`src/rtl/kvs_mem_arbiter.sv`:
```
// Round-robin arbiter sharing one byte-wide key/value memory port between the
// SET writer (requester 0) and the GET reader (requester 1), one burst at a time.
module kvs_mem_arbiter #(
   parameter int RD_LAT = 1,
   parameter int ADDR_W = 17,
   parameter int LEN_W  = 11
) (
   input  logic                gtx_clk,
   input  logic                sys_rst,
   input  logic [1:0]          req,
   input  logic [1:0]          we,
   input  logic [2*ADDR_W-1:0] addr,
   input  logic [2*LEN_W-1:0]  len,
   input  logic [15:0]         wdata,
   output logic [1:0]          data_rd,
   output logic [1:0]          grant,
   output logic [7:0]          rdata,
   output logic [1:0]          rvalid,
   output logic [1:0]          done,
   output logic [ADDR_W-1:0]   mem_address,
   output logic [7:0]          mem_data,
   output logic                mem_wr_en,
   input  logic [7:0]          mem_q
);

   typedef enum logic [1:0] {IDLE, BURST, DRAIN, DONE} state_t;

   state_t              state;
   state_t              state_nxt;
   logic                rr_last;
   logic                cur_id;
   logic                cur_we;
   logic [ADDR_W-1:0]   cur_addr;
   logic [LEN_W-1:0]    remaining;
   logic [RD_LAT:0]     pipe_v;
   logic [RD_LAT:0]     pipe_id;

   logic                sel_id;
   logic                start;
   logic                sel_we;
   logic [ADDR_W-1:0]   sel_addr;
   logic [LEN_W-1:0]    sel_len;
   logic [7:0]          cur_wdata;
   logic                push;

   // Request selection; done still high means the previous burst is just
   // closing, so that cycle is deliberately skipped.
   always_comb begin
      sel_id    = (req == 2'b11) ? ~rr_last : req[1];
      start     = (state == IDLE) && (req != 2'b00) && (done == 2'b00);
      sel_we    = sel_id ? we[1] : we[0];
      sel_addr  = sel_id ? addr[2*ADDR_W-1:ADDR_W] : addr[ADDR_W-1:0];
      sel_len   = sel_id ? len[2*LEN_W-1:LEN_W] : len[LEN_W-1:0];
      cur_wdata = cur_id ? wdata[15:8] : wdata[7:0];
      push      = (state == BURST) && !cur_we;
   end

   always_comb begin
      state_nxt = state;
      data_rd   = 2'b00;
      case (state)
         IDLE: begin
            if (start) begin
               state_nxt = (sel_len == '0) ? DONE : BURST;
            end
         end
         BURST: begin
            if (cur_we) begin
               data_rd[cur_id] = 1'b1;
            end
            if (remaining == LEN_W'(1)) begin
               state_nxt = cur_we ? DONE : DRAIN;
            end
         end
         DRAIN: begin
            // Leave once only the final stage is occupied: the last rvalid
            // then lands in the DONE cycle.
            if (pipe_v[RD_LAT-1:0] == '0) begin
               state_nxt = DONE;
            end
         end
         DONE: begin
            state_nxt = IDLE;
         end
         default: begin
            state_nxt = IDLE;
         end
      endcase
   end

   always_ff @(posedge gtx_clk or posedge sys_rst) begin
      if (sys_rst) begin
         state <= IDLE;
      end else begin
         state <= state_nxt;
      end
   end

   always_ff @(posedge gtx_clk or posedge sys_rst) begin
      if (sys_rst) begin
         rr_last     <= 1'b1;
         cur_id      <= 1'b0;
         cur_we      <= 1'b0;
         cur_addr    <= '0;
         remaining   <= '0;
         pipe_v      <= '0;
         pipe_id     <= '0;
         grant       <= 2'b00;
         done        <= 2'b00;
         rvalid      <= 2'b00;
         rdata       <= 8'h00;
         mem_address <= '0;
         mem_data    <= 8'h00;
         mem_wr_en   <= 1'b0;
      end else begin
         mem_wr_en <= 1'b0;
         done      <= 2'b00;
         rvalid    <= 2'b00;
         pipe_v    <= {pipe_v[RD_LAT-1:0], push};
         pipe_id   <= {pipe_id[RD_LAT-1:0], cur_id};
         if (pipe_v[RD_LAT]) begin
            rvalid[pipe_id[RD_LAT]] <= 1'b1;
            rdata                   <= mem_q;
         end
         case (state)
            IDLE: begin
               if (start) begin
                  cur_id    <= sel_id;
                  cur_we    <= sel_we;
                  cur_addr  <= sel_addr;
                  remaining <= sel_len;
                  grant     <= sel_id ? 2'b10 : 2'b01;
               end
            end
            BURST: begin
               mem_address <= cur_addr;
               cur_addr    <= cur_addr + 1'b1;
               remaining   <= remaining - 1'b1;
               if (cur_we) begin
                  mem_wr_en <= 1'b1;
                  mem_data  <= cur_wdata;
               end
            end
            DONE: begin
               done    <= cur_id ? 2'b10 : 2'b01;
               grant   <= 2'b00;
               rr_last <= cur_id;
            end
            default: begin
            end
         endcase
      end
   end

endmodule

```
`config.mk`:
```
export PLATFORM = ihp-sg13g2
export DESIGN_NAME = kvs_mem_arbiter
export DESIGN_NICKNAME = d
export VERILOG_FILES = /design/src/rtl/kvs_mem_arbiter.sv
export SDC_FILE = /design/constraint.sdc
export NUM_CORES = 1
export LEC_CHECK = 0
export ABC_AREA = 1
export ABC_CLOCK_PERIOD_IN_PS = 3100
export BUFFER_PORTS_ARGS = -buffer_cell sg13g2_buf_2
export CAP_MARGIN = 5
export CORE_ASPECT_RATIO = 0.9
export CORE_MARGIN = 24
export CORE_UTILIZATION = 40
export DETAILED_ROUTE_END_ITERATION = 10
export SETUP_SLACK_MARGIN = 0.02
export SYNTH_ARGS = -nofsm -noshare
export SYNTH_HDL_FRONTEND = slang
export SYNTH_SLANG_ARGS = --single-unit
```
`constraint.sdc`:
```
create_clock -name gtx_clk -period 3.1 [get_ports gtx_clk]
set_input_delay 0.31 -clock gtx_clk [delete_from_list [all_inputs] [get_ports gtx_clk]]
set_output_delay 0.31 -clock gtx_clk [all_outputs]
set_load 0.02 [all_outputs]
```
==> results of run 1 <==
## state kept, by name, summed over array words and instances (netlist names)
name and flops:
cur_addr 17, cur_id 1, pipe_id 2, rr_last 1
rvalid 2, cur_we 1, pipe_v 2, remaining 11
done 2, mem_address 17, rdata 8, grant 2
mem_wr_en 1, state 2, mem_data 8
## routing by layer
metal   vias up  global-route usage
Metal5        -                   0
Metal2     1591               0.162
Metal4        0            0.000135
Metal3       42               0.118
Metal1     1901                   -
## power by group through the flow
stage / combinational (W) / clock [W] / sequential (W)
after detailed placement: 0.00137 / 0 / 0.00218
after global routing: 0.00153 / 0.00115 / 0.00221
final: 0.00137 / 0.00110 / 0.00217
after floorplan: 0.000781 / 0 / 0.00226
after CTS: 0.00138 / 0.00112 / 0.00217
after global placement: 0.00135 / 0 / 0.00217
## through the flow
step	instance area (um^2)	hold slack (ns)
2_1_floorplan	7030	0.184
3_3_place_gp	8300	0.187
3_5_place_dp	8300	0.186
4_1_cts	9070	0.180
5_1_grt	9070	0.178
6_report	9070	0.191
## final timing paths
kind                            start              end  slack (ns)
max                          state[0]       data_rd[0]        1.25
min in group asynchronous     sys_rst         rdata[7]        0.33
max reg2reg                  state[0]  mem_address[12]        1.26
min                        pipe_id[0]       pipe_id[1]        0.19
max in group asynchronous     sys_rst     remaining[2]        1.94
min reg2reg                pipe_id[0]       pipe_id[1]        0.19
## cell usage in the layout, fill, tap and decap left out
cell type / n
inv_1: 69
nand3b_1: 1
nor3_2: 4
buf_8: 1
nand2_2: 5
o21ai_1: 55
a221oi_1: 1
or4_1: 1
buf_1: 38
dfrbpq_1: 77
nor3_1: 6
a21oi_1: 40
a21o_1: 8
nand3_1: 16
a22oi_1: 26
mux2_1: 14
and2_1: 2
nand2_1: 36
nor2_1: 45
nand4_1: 4
buf_2: 127
buf_16: 16
nor2_2: 5
nand2b_1: 13
nor2b_1: 4
nor4_1: 2
## area by class of cell
class,count,area share
Inverter,66,0.0396
Multi-Input combinational cell,288,0.302
Sequential cell,77,0.416
Timing Repair Buffer,165,0.157
Clock buffer,17,0.0826
Clock inverter,3,0.00180
## kinds of logic (layout without fill, tap and decap cells)
kind of cell,after synthesis,in the layout
AND/OR/NAND/NOR,144,144
buffers and inverters,86,251
flip-flops,77,77
AO/OA/AOI/OAI,130,130
multiplexers,14,14
==> metrics.md, run 1 <==
| Metric | Value |
|---|---|
| Metal3 wire len | `7960 um` |
| Simple-Gate Fraction of Synth Area | `0.174` |
| WL Metal2 | `8700 um` |
| Post-CTS Setup Bufs | `0` |
| Worst path top cell family by delay | `simple AND/OR/NAND/NOR gates` |
| CTS tree | `built` |
| CTS buffer count | `17` |
| Max-fanout violation count | `1` |
| Synth-to-Final Area Change | `29.0%` |
| Status | `complete, but fails checks` |
| Final Non-Filler Cells | `616` |
| Slowest-stage cell, CP | `nand2_1` |
| Fmax achieved | `0.540 GHz` |
| Synth top area share | `0.537` |
| Clock Latency Late Sink | `0.30 ns` |
| VDD IR-drop max | `0.00489 V` |
| Pre-antenna DRT Iters | `4` |
| Sw frac | `0.292` |
| # Taps | `0` |
| CP Capture Type | `output port` |
| FF+latch count, synth | `77` |
| Worst Path Max Fanout | `8` |
| Residual DRC count | `0` |
| RSZ-0062 raised after global routing | `no` |
| Post-Syn Nets | `537` |
| Cells after synthesis | `451` |
| CP Depth | `5` |
| Post-synthesis compound-gate area fraction | `0.179` |
| Setup Skew | `0.0125 ns` |
| Drt wl/cell | `27.3 um` |
| Slew Viols, Final | `0` |
| Worst r2r path cells | `10` |
| Type of element launching the critical path | `flip-flop` |
| Critical-path cell list | `inv_1, nor2_2, nand2_1, nor2_1, buf_2` |
| Yosys top cell by area | `dfrbpq_1` |
| Share of cells above drive strength 1 | `0.256` |
| Clock sink total | `77` |
| Crit share post-route | `0.598` |
| Hpwl dp | `13700 um` |
| Initial antenna violation count | `0` |
| Placeable Area | `16900 um^2` |
| Placed cell count | `596` |
| PortBufs | `127` |
| Max Cap Viol | `0` |
| Fillcell total | `984` |
| Critical path buffers and inverters | `2` |
| N_diodes | `0` |
| Worst-Margin Slew | `0.331 ns` |
| Initial DRC Count | `127` |
| Reg power frac | `0.468` |
| CTS Hold Bufs | `0` |
| Via count of the routed design | `3534` |
| Net Sw Power | `0.00135 W` |
| Synthesized area | `7030 um^2` |
| Syn_area_per_cell | `15.6 um^2` |
| Yosys warns | `1` |
| Post-CTS sizing | `0` |
| Vias in the first global route | `3751` |
| Top post-synthesis cells by count | `77 x dfrbpq_1, 66 x inv_1, 55 x o21ai_1` |
| Combinational Power Share | `0.295` |
| Number of vias per cell | `5.74` |
| Largest stage delay, worst path | `0.29 ns` |
| CTS Buffer Depth | `2` |
| Die Y | `174 um` |
| Total grt overflow | `0` |
| Initial core utilization | `0.416` |
| Top-count cell post-synth | `dfrbpq_1` |
| Hold Crit Class | `flip-flop to flip-flop` |
| Distinct cells, synth | `25` |
| First-pass GRT wire length | `25600 um` |
| # IOs | `128` |
| Relative slew margins | `0.868` |
| DR WL Metal4 | `157 um` |
| Ranking of synthesized cells by area | `dfrbpq_1 54%, o21ai_1 7.1%, a21oi_1 5.2%` |
| Pin count of the biggest net entering global routing | `17` |
| Footprint of the multi-input gates | `2740 um^2` |
| GR Util All Layers | `0.0691` |
| GP Congestion | `0.555` |
| Crit path time final | `1.85 ns` |
| Top Metal Used | `Metal4` |
| Root Buffer | `buf_8` |
| Ys flop type | `dfrbpq_1` |
| Critical path class | `flip-flop to output port` |
| Worst Path Arrival | `1.54 ns` |
| Fin util | `0.537` |
| Power per cell area | `512 nW/um^2` |
| Finish-stage setup viols | `0` |
| Register area | `3770 um^2` |
| Sequential-to-total area share from yosys stat | `0.537` |
| DRT antenna net count | `0` |
| Largest family of logic cells by synthesized area | `compound AO/OA/AOI/OAI gates` |
| Proportion of synthesized area in mux cells | `0.0361` |
| Lkg Pwr | `544 nW` |
| Hold depth | `0` |
| Chip width | `188 um` |
| Setup TNS | `0 ns` |
| CTS H-tree depth | `4` |
| Hold Vio Cnt, Final | `0` |
| Setup WS post-layout | `1.25 ns` |
| Cell-internal power | `0.00328 W` |
| Tot Pwr | `0.00464 W` |
| Drt total wl | `16800 um` |
| CTS clock-pin slew for the worst setup and hold paths | `0.03 ns` |
| XOR/XNOR Fraction of Synth Area | `0` |
| Clk pwr share | `0.237` |
| Worst path required time | `2.79 ns` |
| FP Rows | `32` |
| Pre-CTS setup slack | `1.29 ns` |
| Failing checks | `fanout limit` |
| Layout Nets | `701` |
| Die area | `32600 um^2` |
Power figures use the tool's default switching activity.
==> inputs of run 2 (changes only) <==
- ABC_AREA: 1 -> 0
- ABC_CLOCK_PERIOD_IN_PS: 3100 -> 1890
- clock period: 3.1 -> 1.89 ns (I/O delays scaled with it)
==> run 2 against run 1 <==
Effect of this change:
- the run still ends with fanout limit unresolved
- die area grew 4.9%
- critical path depth grew 1
- routed wire length rose by 5.2%
- largest power group unchanged
- power is 72% higher
- register-to-register slack worse by 0.76 ns
- flip-flop and latch count is the same
- sequential power grew 69%
- clock skew fell by 0.0024 ns
- design area increased by 4.6%
- utilization is 0.85 points lower
- global-route usage hardly changed
- setup slack got worse by 0.86 ns
==> metrics.md, run 2 <==
| Metric | Value |
|---|---|
| Status | `complete, but fails checks` |
| Failing checks | `fanout limit` |
| GR Util All Layers | `0.0693` |
| Setup TNS | `0 ns` |
| Largest stage delay, worst path | `0.24 ns` |
| Synthesized area | `7510 um^2` |
| Initial core utilization | `0.418` |
| VDD IR-drop max | `0.00983 V` |
| Cells after synthesis | `445` |
| Worst hold endpoint | `rdata[5]` |
| Internal reg-to-reg setup slack | `0.50 ns` |
| Metal3 wire len | `7600 um` |
| Footprint of the multi-input gates | `3350 um^2` |
| Worst R2R Start | `cur_addr[0]` |
| Hpwl dp | `14300 um` |
| FP Rows | `33` |
| Distinct cells, synth | `26` |
| Total grt overflow | `0` |
| Die Y | `178 um` |
| Drt total wl | `17700 um` |
| First-pass GRT wire length | `26600 um` |
| Lkg Pwr | `586 nW` |
| Residual DRC count | `0` |
| HP Start | `mem_q[5]` |
| # Taps | `0` |
| Layout Nets | `690` |
| # IOs | `128` |
| Worst path top cell family by delay | `simple AND/OR/NAND/NOR gates` |
| Die area | `34200 um^2` |
| Via count of the routed design | `3675` |
| DP Area | `8720 um^2` |
| Critical-path cell list | `inv_1, nor2_1, nand2_1, inv_1, and2_1, buf_2` |
| Crit share post-route | `0.796` |
| Final Non-Filler Cells | `605` |
| Placed cell count | `585` |
| WL Metal2 | `9560 um` |
| Post-Syn Nets | `531` |
| Top post-synthesis cells by count | `77 x dfrbpq_1, 48 x mux2_1, 47 x o21ai_1` |
| Max-fanout violation count | `1` |
| Worst-Margin Slew | `0.346 ns` |
| Max Cap Viol | `0` |
| Finish-stage setup viols | `0` |
| Post-CTS Setup Bufs | `0` |
| Syn_area_per_cell | `16.9 um^2` |
| Worst Path Arrival | `1.31 ns` |
| Power per cell area | `840 nW/um^2` |
| Worst path required time | `1.70 ns` |
| CTS clock-pin slew for the worst setup and hold paths | `0.03 ns` |
| Fmax achieved | `0.665 GHz` |
| Post-CTS sizing | `0` |
| Hold depth | `2` |
| FF+latch count, synth | `77` |
| Crit path time final | `1.50 ns` |
| Synth top area share | `0.503` |
| RR Endpoint | `cur_addr[11]` |
| Design Area, Final | `9490 um^2` |
| Placeable Area | `18000 um^2` |
| Slew Viols, Final | `0` |
| Top-count cell post-synth | `dfrbpq_1` |
| Sequential-to-total area share from yosys stat | `0.503` |
| Number of vias per cell | `6.07` |
| Vias in the first global route | `3760` |
| Slowest-stage cell, CP | `nor2_1` |
| Share of cells above drive strength 1 | `0.246` |
| CTS H-tree depth | `4` |
| PortBufs | `127` |
| Initial antenna violation count | `0` |
| Hold Vio Cnt, Final | `0` |
| Register area | `3770 um^2` |
| Yosys warns | `1` |
| Clock Latency Late Sink | `0.29 ns` |
| RSZ-0062 raised after global routing | `no` |
| Ranking of synthesized cells by area | `dfrbpq_1 50%, mux2_1 12%, o21ai_1 5.7%` |
| Chip width | `192 um` |
| Fillcell total | `1057` |
| Leading cell type in the layout, fill and taps excluded | `buf_2` |
| DR WL Metal4 | `525 um` |
| Type of element launching the critical path | `flip-flop` |
| Worst Path Max Fanout | `7` |
| Highest-count cells in the layout ignoring fill and taps | `129 x buf_2, 77 x dfrbpq_1, 48 x mux2_1` |
| Drt wl/cell | `29.2 um` |
| CTS tree | `built` |
| Initial DRC Count | `236` |
| N_diodes | `0` |
| Pre-antenna DRT Iters | `4` |
| DRT antenna net count | `0` |
| Yosys top cell by area | `dfrbpq_1` |
| Root Buffer | `buf_8` |
| CP Capture Type | `output port` |
| Pin count of the biggest net entering global routing | `17` |
| Ys flop type | `dfrbpq_1` |
| CTS buffer count | `17` |
| Synth-to-Final Area Change | `26.4%` |
| Largest regs | `cur_addr: 17 flops, mem_address: 17 flops, remaining: 11 flops` |
| Setup Skew | `0.0101 ns` |
| GP Congestion | `0.553` |
| CTS Hold Bufs | `0` |
| Critical path buffers and inverters | `3` |
| Worst r2r path cells | `5` |
| CTS Buffer Depth | `2` |
| Relative slew margins | `0.862` |
| Clock sink total | `77` |
| Cell repeated most along the worst path | `inv_1` |
| Critical path class | `flip-flop to output port` |
| Hold Crit Class | `primary input to flip-flop` |
## run 2: cell count changes after synthesis, moves of 7 or more
cell,change
a22oi_1,-14
a21oi_1,-9
nor4_1,+10
buf_2,+8
nor2_1,-13
nand2_1,+7
nor2b_1,+7
mux2_1,+34
o21ai_1,-8
inv_1,-48
nor3_1,+8
buf_1,+7
## run 2: report_power, final
| group | switching (W) | internal (W) |
|---|---|---|
| sequential | 0.000361 | 0.00331 |
| clock | 0.000540 | 0.00127 |
| combinational | 0.00143 | 0.00106 |
## run 2: stage by stage
| stage | power (W) | worst slack, ns | utilization | hold slack [ns] |
|---|---|---|---|---|
| 5_1_grt | 0.00843 | 0.230 | 0.528 | 0.0550 |
| 3_3_place_gp | 0.00614 | 0.568 | 0.485 | 0.186 |
| 3_5_place_dp | 0.00620 | 0.517 | 0.485 | 0.186 |
| 2_1_floorplan | 0.00537 | 0.155 | - | 0.184 |
| 6_report | 0.00797 | 0.386 | 0.528 | 0.0874 |
| 4_1_cts | 0.00805 | 0.343 | 0.528 | 0.0624 |
## run 2: metal layers
metal / vias up / GRT usage / part of all wire
Metal3: 86 / 0.107 / 0.43
Metal4: 0 / 0 / 0.030
Metal2: 1641 / 0.178 / 0.54
Metal1: 1948 / - / -
Metal5: - / 0 / 0
## run 2: layout make-up
type | instances | area share
clock buffer | 17 | 0.0790
clock inverter | 3 | 0.00172
inverter | 18 | 0.0103
multi-input combinational | 315 | 0.353
sequential | 77 | 0.398
timing repair buffer | 175 | 0.159
## run 2: worst max path at each step
| stage | cells after the start | from | end | slack, ns |
|---|---|---|---|---|
| after floorplan | 1 | sys_rst | cur_addr[0] | 0.16 |
| after global placement | 8 | req[0] | cur_addr[6] | 0.57 |
| after detailed placement | 8 | req[0] | cur_addr[6] | 0.52 |
| after CTS | 6 | state[0] | data_rd[1] | 0.34 |
| after global routing | 6 | state[0] | data_rd[1] | 0.23 |
| final | 6 | state[0] | data_rd[1] | 0.39 |
## run 2: logic make-up after synthesis
group / count (synthesis) / share of synthesized area
and+or+nand+nor: 162 / 0.191
AOI/OAI and AO/OA: 103 / 0.135
DFF: 77 / 0.503
buffers and inverters: 53 / 0.0517
muxes: 48 / 0.116
xor gates and xnor gates: 2 / 0.00387
## run 2: worst reg2reg max path, stage by stage (launching register included)
cell      delay, ns
dfrbpq_1       0.26
nand4_1        0.28
nor4_2         0.33
and3_1         0.20
o21ai_1        0.06
a221oi_1       0.12
==> inputs of run 3 (changes only) <==
- ABC_CLOCK_PERIOD_IN_PS: 1890 -> 1350
- PLACE_DENSITY: not set -> 0.67
- clock period: 1.89 -> 1.35 ns (I/O delays scaled with it)
==> run 3 against run 2 <==
Effect of this change:
- the run still ends with fanout limit unresolved
- largest cell class unchanged
- clock-buffer cell count stayed put
- highest routed layer is now Metal5
- critical endpoint is now remaining[3]
- register-to-register slack worse by 0.38 ns
- flip-flop and latch count stayed put
==> metrics.md, run 3 (synthesized netlist as in run 2, its figures left out) <==
| Metric | Value |
|---|---|
| Status | `complete, but fails checks` |
| Failing checks | `fanout limit` |
| Worst Path Arrival | `1.38 ns` |
| # IOs | `128` |
| Highest-count cells in the layout ignoring fill and taps | `135 x buf_2, 77 x dfrbpq_1, 48 x mux2_1, 48 x buf_1, 47 x o21ai_1` |
| # Taps | `0` |
| Hpwl dp | `14800 um` |
| FP Rows | `33` |
| Hold Crit Class | `primary input to flip-flop` |
| Crit path time final | `1.23 ns` |
| Setup Skew | `0.00818 ns` |
| Number of vias per cell | `6.15` |
| GP Congestion | `0.545` |
| Fillcell total | `1006` |
| Pin count of the biggest net entering global routing | `17` |
| Largest regs | `cur_addr: 17 flops, mem_address: 17 flops, remaining: 11 flops` |
| Layout Nets | `712` |
| Via count of the routed design | `3856` |
| DR WL Metal4 | `401 um` |
| CTS clock-pin slew for the worst setup and hold paths | `0.03 ns` |
| CTS Buffer Depth | `2` |
| Drt total wl | `18600 um` |
| Leading cell type in the layout, fill and taps excluded | `buf_2` |
| Chip width | `192 um` |
| Metal3 wire len | `7910 um` |
| Initial core utilization | `0.418` |
| N_diodes | `0` |
| CTS buffer count | `17` |
| Worst Path Max Fanout | `8` |
| CP Capture Type | `flip-flop` |
| Fin util | `0.548` |
| Drt wl/cell | `29.6 um` |
| Worst-Margin Slew | `0.293 ns` |
| Vias in the first global route | `3991` |
| GR Util All Layers | `0.0727` |
| Lkg Pwr | `575 nW` |
| CTS H-tree depth | `4` |
| Placeable Area | `18000 um^2` |
| Hold Vio Cnt, Final | `0` |
| Max Cap Viol | `0` |
| Type of element launching the critical path | `flip-flop` |
| Clock Latency Late Sink | `0.29 ns` |
| Critical path class | `flip-flop to flip-flop` |
| Root Buffer | `buf_8` |
| Slew Viols, Final | `0` |
| VDD IR-drop max | `0.0136 V` |
| Die area | `34200 um^2` |
| Initial antenna violation count | `0` |
| Power per cell area | `1170 nW/um^2` |
| Initial DRC Count | `219` |
| Finish-stage setup viols | `0` |
| Die Y | `178 um` |
| Pre-antenna DRT Iters | `4` |
| Setup TNS | `0 ns` |
| Share of cells above drive strength 1 | `0.266` |
| RSZ-0062 raised after global routing | `yes` |
| First-pass GRT wire length | `27800 um` |
| Worst path required time | `1.50 ns` |
| Fmax achieved | `0.815 GHz` |
| Crit share post-route | `0.909` |
| Clock sink total | `77` |
| Residual DRC count | `0` |
| CTS tree | `built` |
| Max-fanout violation count | `1` |
| PortBufs | `127` |
| Total grt overflow | `0` |
| DRT antenna net count | `0` |
| Relative slew margins | `0.883` |
| WL Metal2 | `10200 um` |
| Synth-to-Final Area Change | `31.2%` |
==> run 3: worst paths after layout <==
| kind | from | to | slack [ns] | depth (start not counted) |
|---|---|---|---|---|
| worst min-delay path | wdata[11] | mem_data[3] | 0.06 | 3 |
| worst max register to register | rr_last | remaining[3] | 0.12 | 7 |
| worst min register to register | pipe_id[0] | pipe_id[1] | 0.19 | 0 |
| max in group asynchronous | sys_rst | remaining[5] | 0.78 | 4 |
| min in group asynchronous | sys_rst | pipe_id[1] | 0.10 | 2 |
| worst max-delay path | rr_last | remaining[3] | 0.12 | 7 |
==> run 3: final cells by class <==
type	count	area (um^2)	area share
clock buffers	17	749	0.0761
clock inverters	3	16.3	0.00166
inverters	18	99.8	0.0101
multi-input cells	315	3370	0.343
flip-flops and latches	77	3770	0.383
repair buffers	197	1830	0.186
==> run 3: worst max-delay path, cell delays in order, from the launching register on <==
cell      delay [ns]
dfrbpq_1        0.18
nand2b_1        0.11
and2_1          0.15
buf_8           0.11
buf_2           0.15
mux2_1          0.19
o21ai_1         0.10
a22oi_1         0.10
==> run 3: routing by layer <==
metal,GRT usage,part of all wire,vias up
Metal5,0,0.00092,-
Metal4,0.000790,0.022,6
Metal1,-,-,1992
Metal2,0.185,0.55,1781
Metal3,0.113,0.43,77
==> run 3: power by group <==
group	internal (W)	switching, W	total, W
sequential	0.00464	0.000535	0.00517
clock	0.00178	0.000763	0.00254
combinational	0.00169	0.00212	0.00380
==> run 3: through the flow <==
step           std cells  total power, W  setup WS (ns)  hold WS (ns)  cell area [um^2]
2_1_floorplan        445         0.00751          0.228         0.184              7510
3_3_place_gp         596         0.00883          0.148         0.186              8910
3_5_place_dp         596         0.00893          0.117         0.184              8910
4_1_cts              616          0.0115         0.0885        0.0131              9680
5_1_grt              627          0.0122         0.0125        0.0305              9850
6_report             627          0.0115          0.123        0.0603              9850
==> run 3: repair_timing <==
item	4_1_cts	5_1_grt
setup buffers	0	4
hold buffers	0	7
pin swaps	0	2
setup endpoints to repair	2	6
endpoints found under the hold margin	0	7
gates resized for setup	2	3
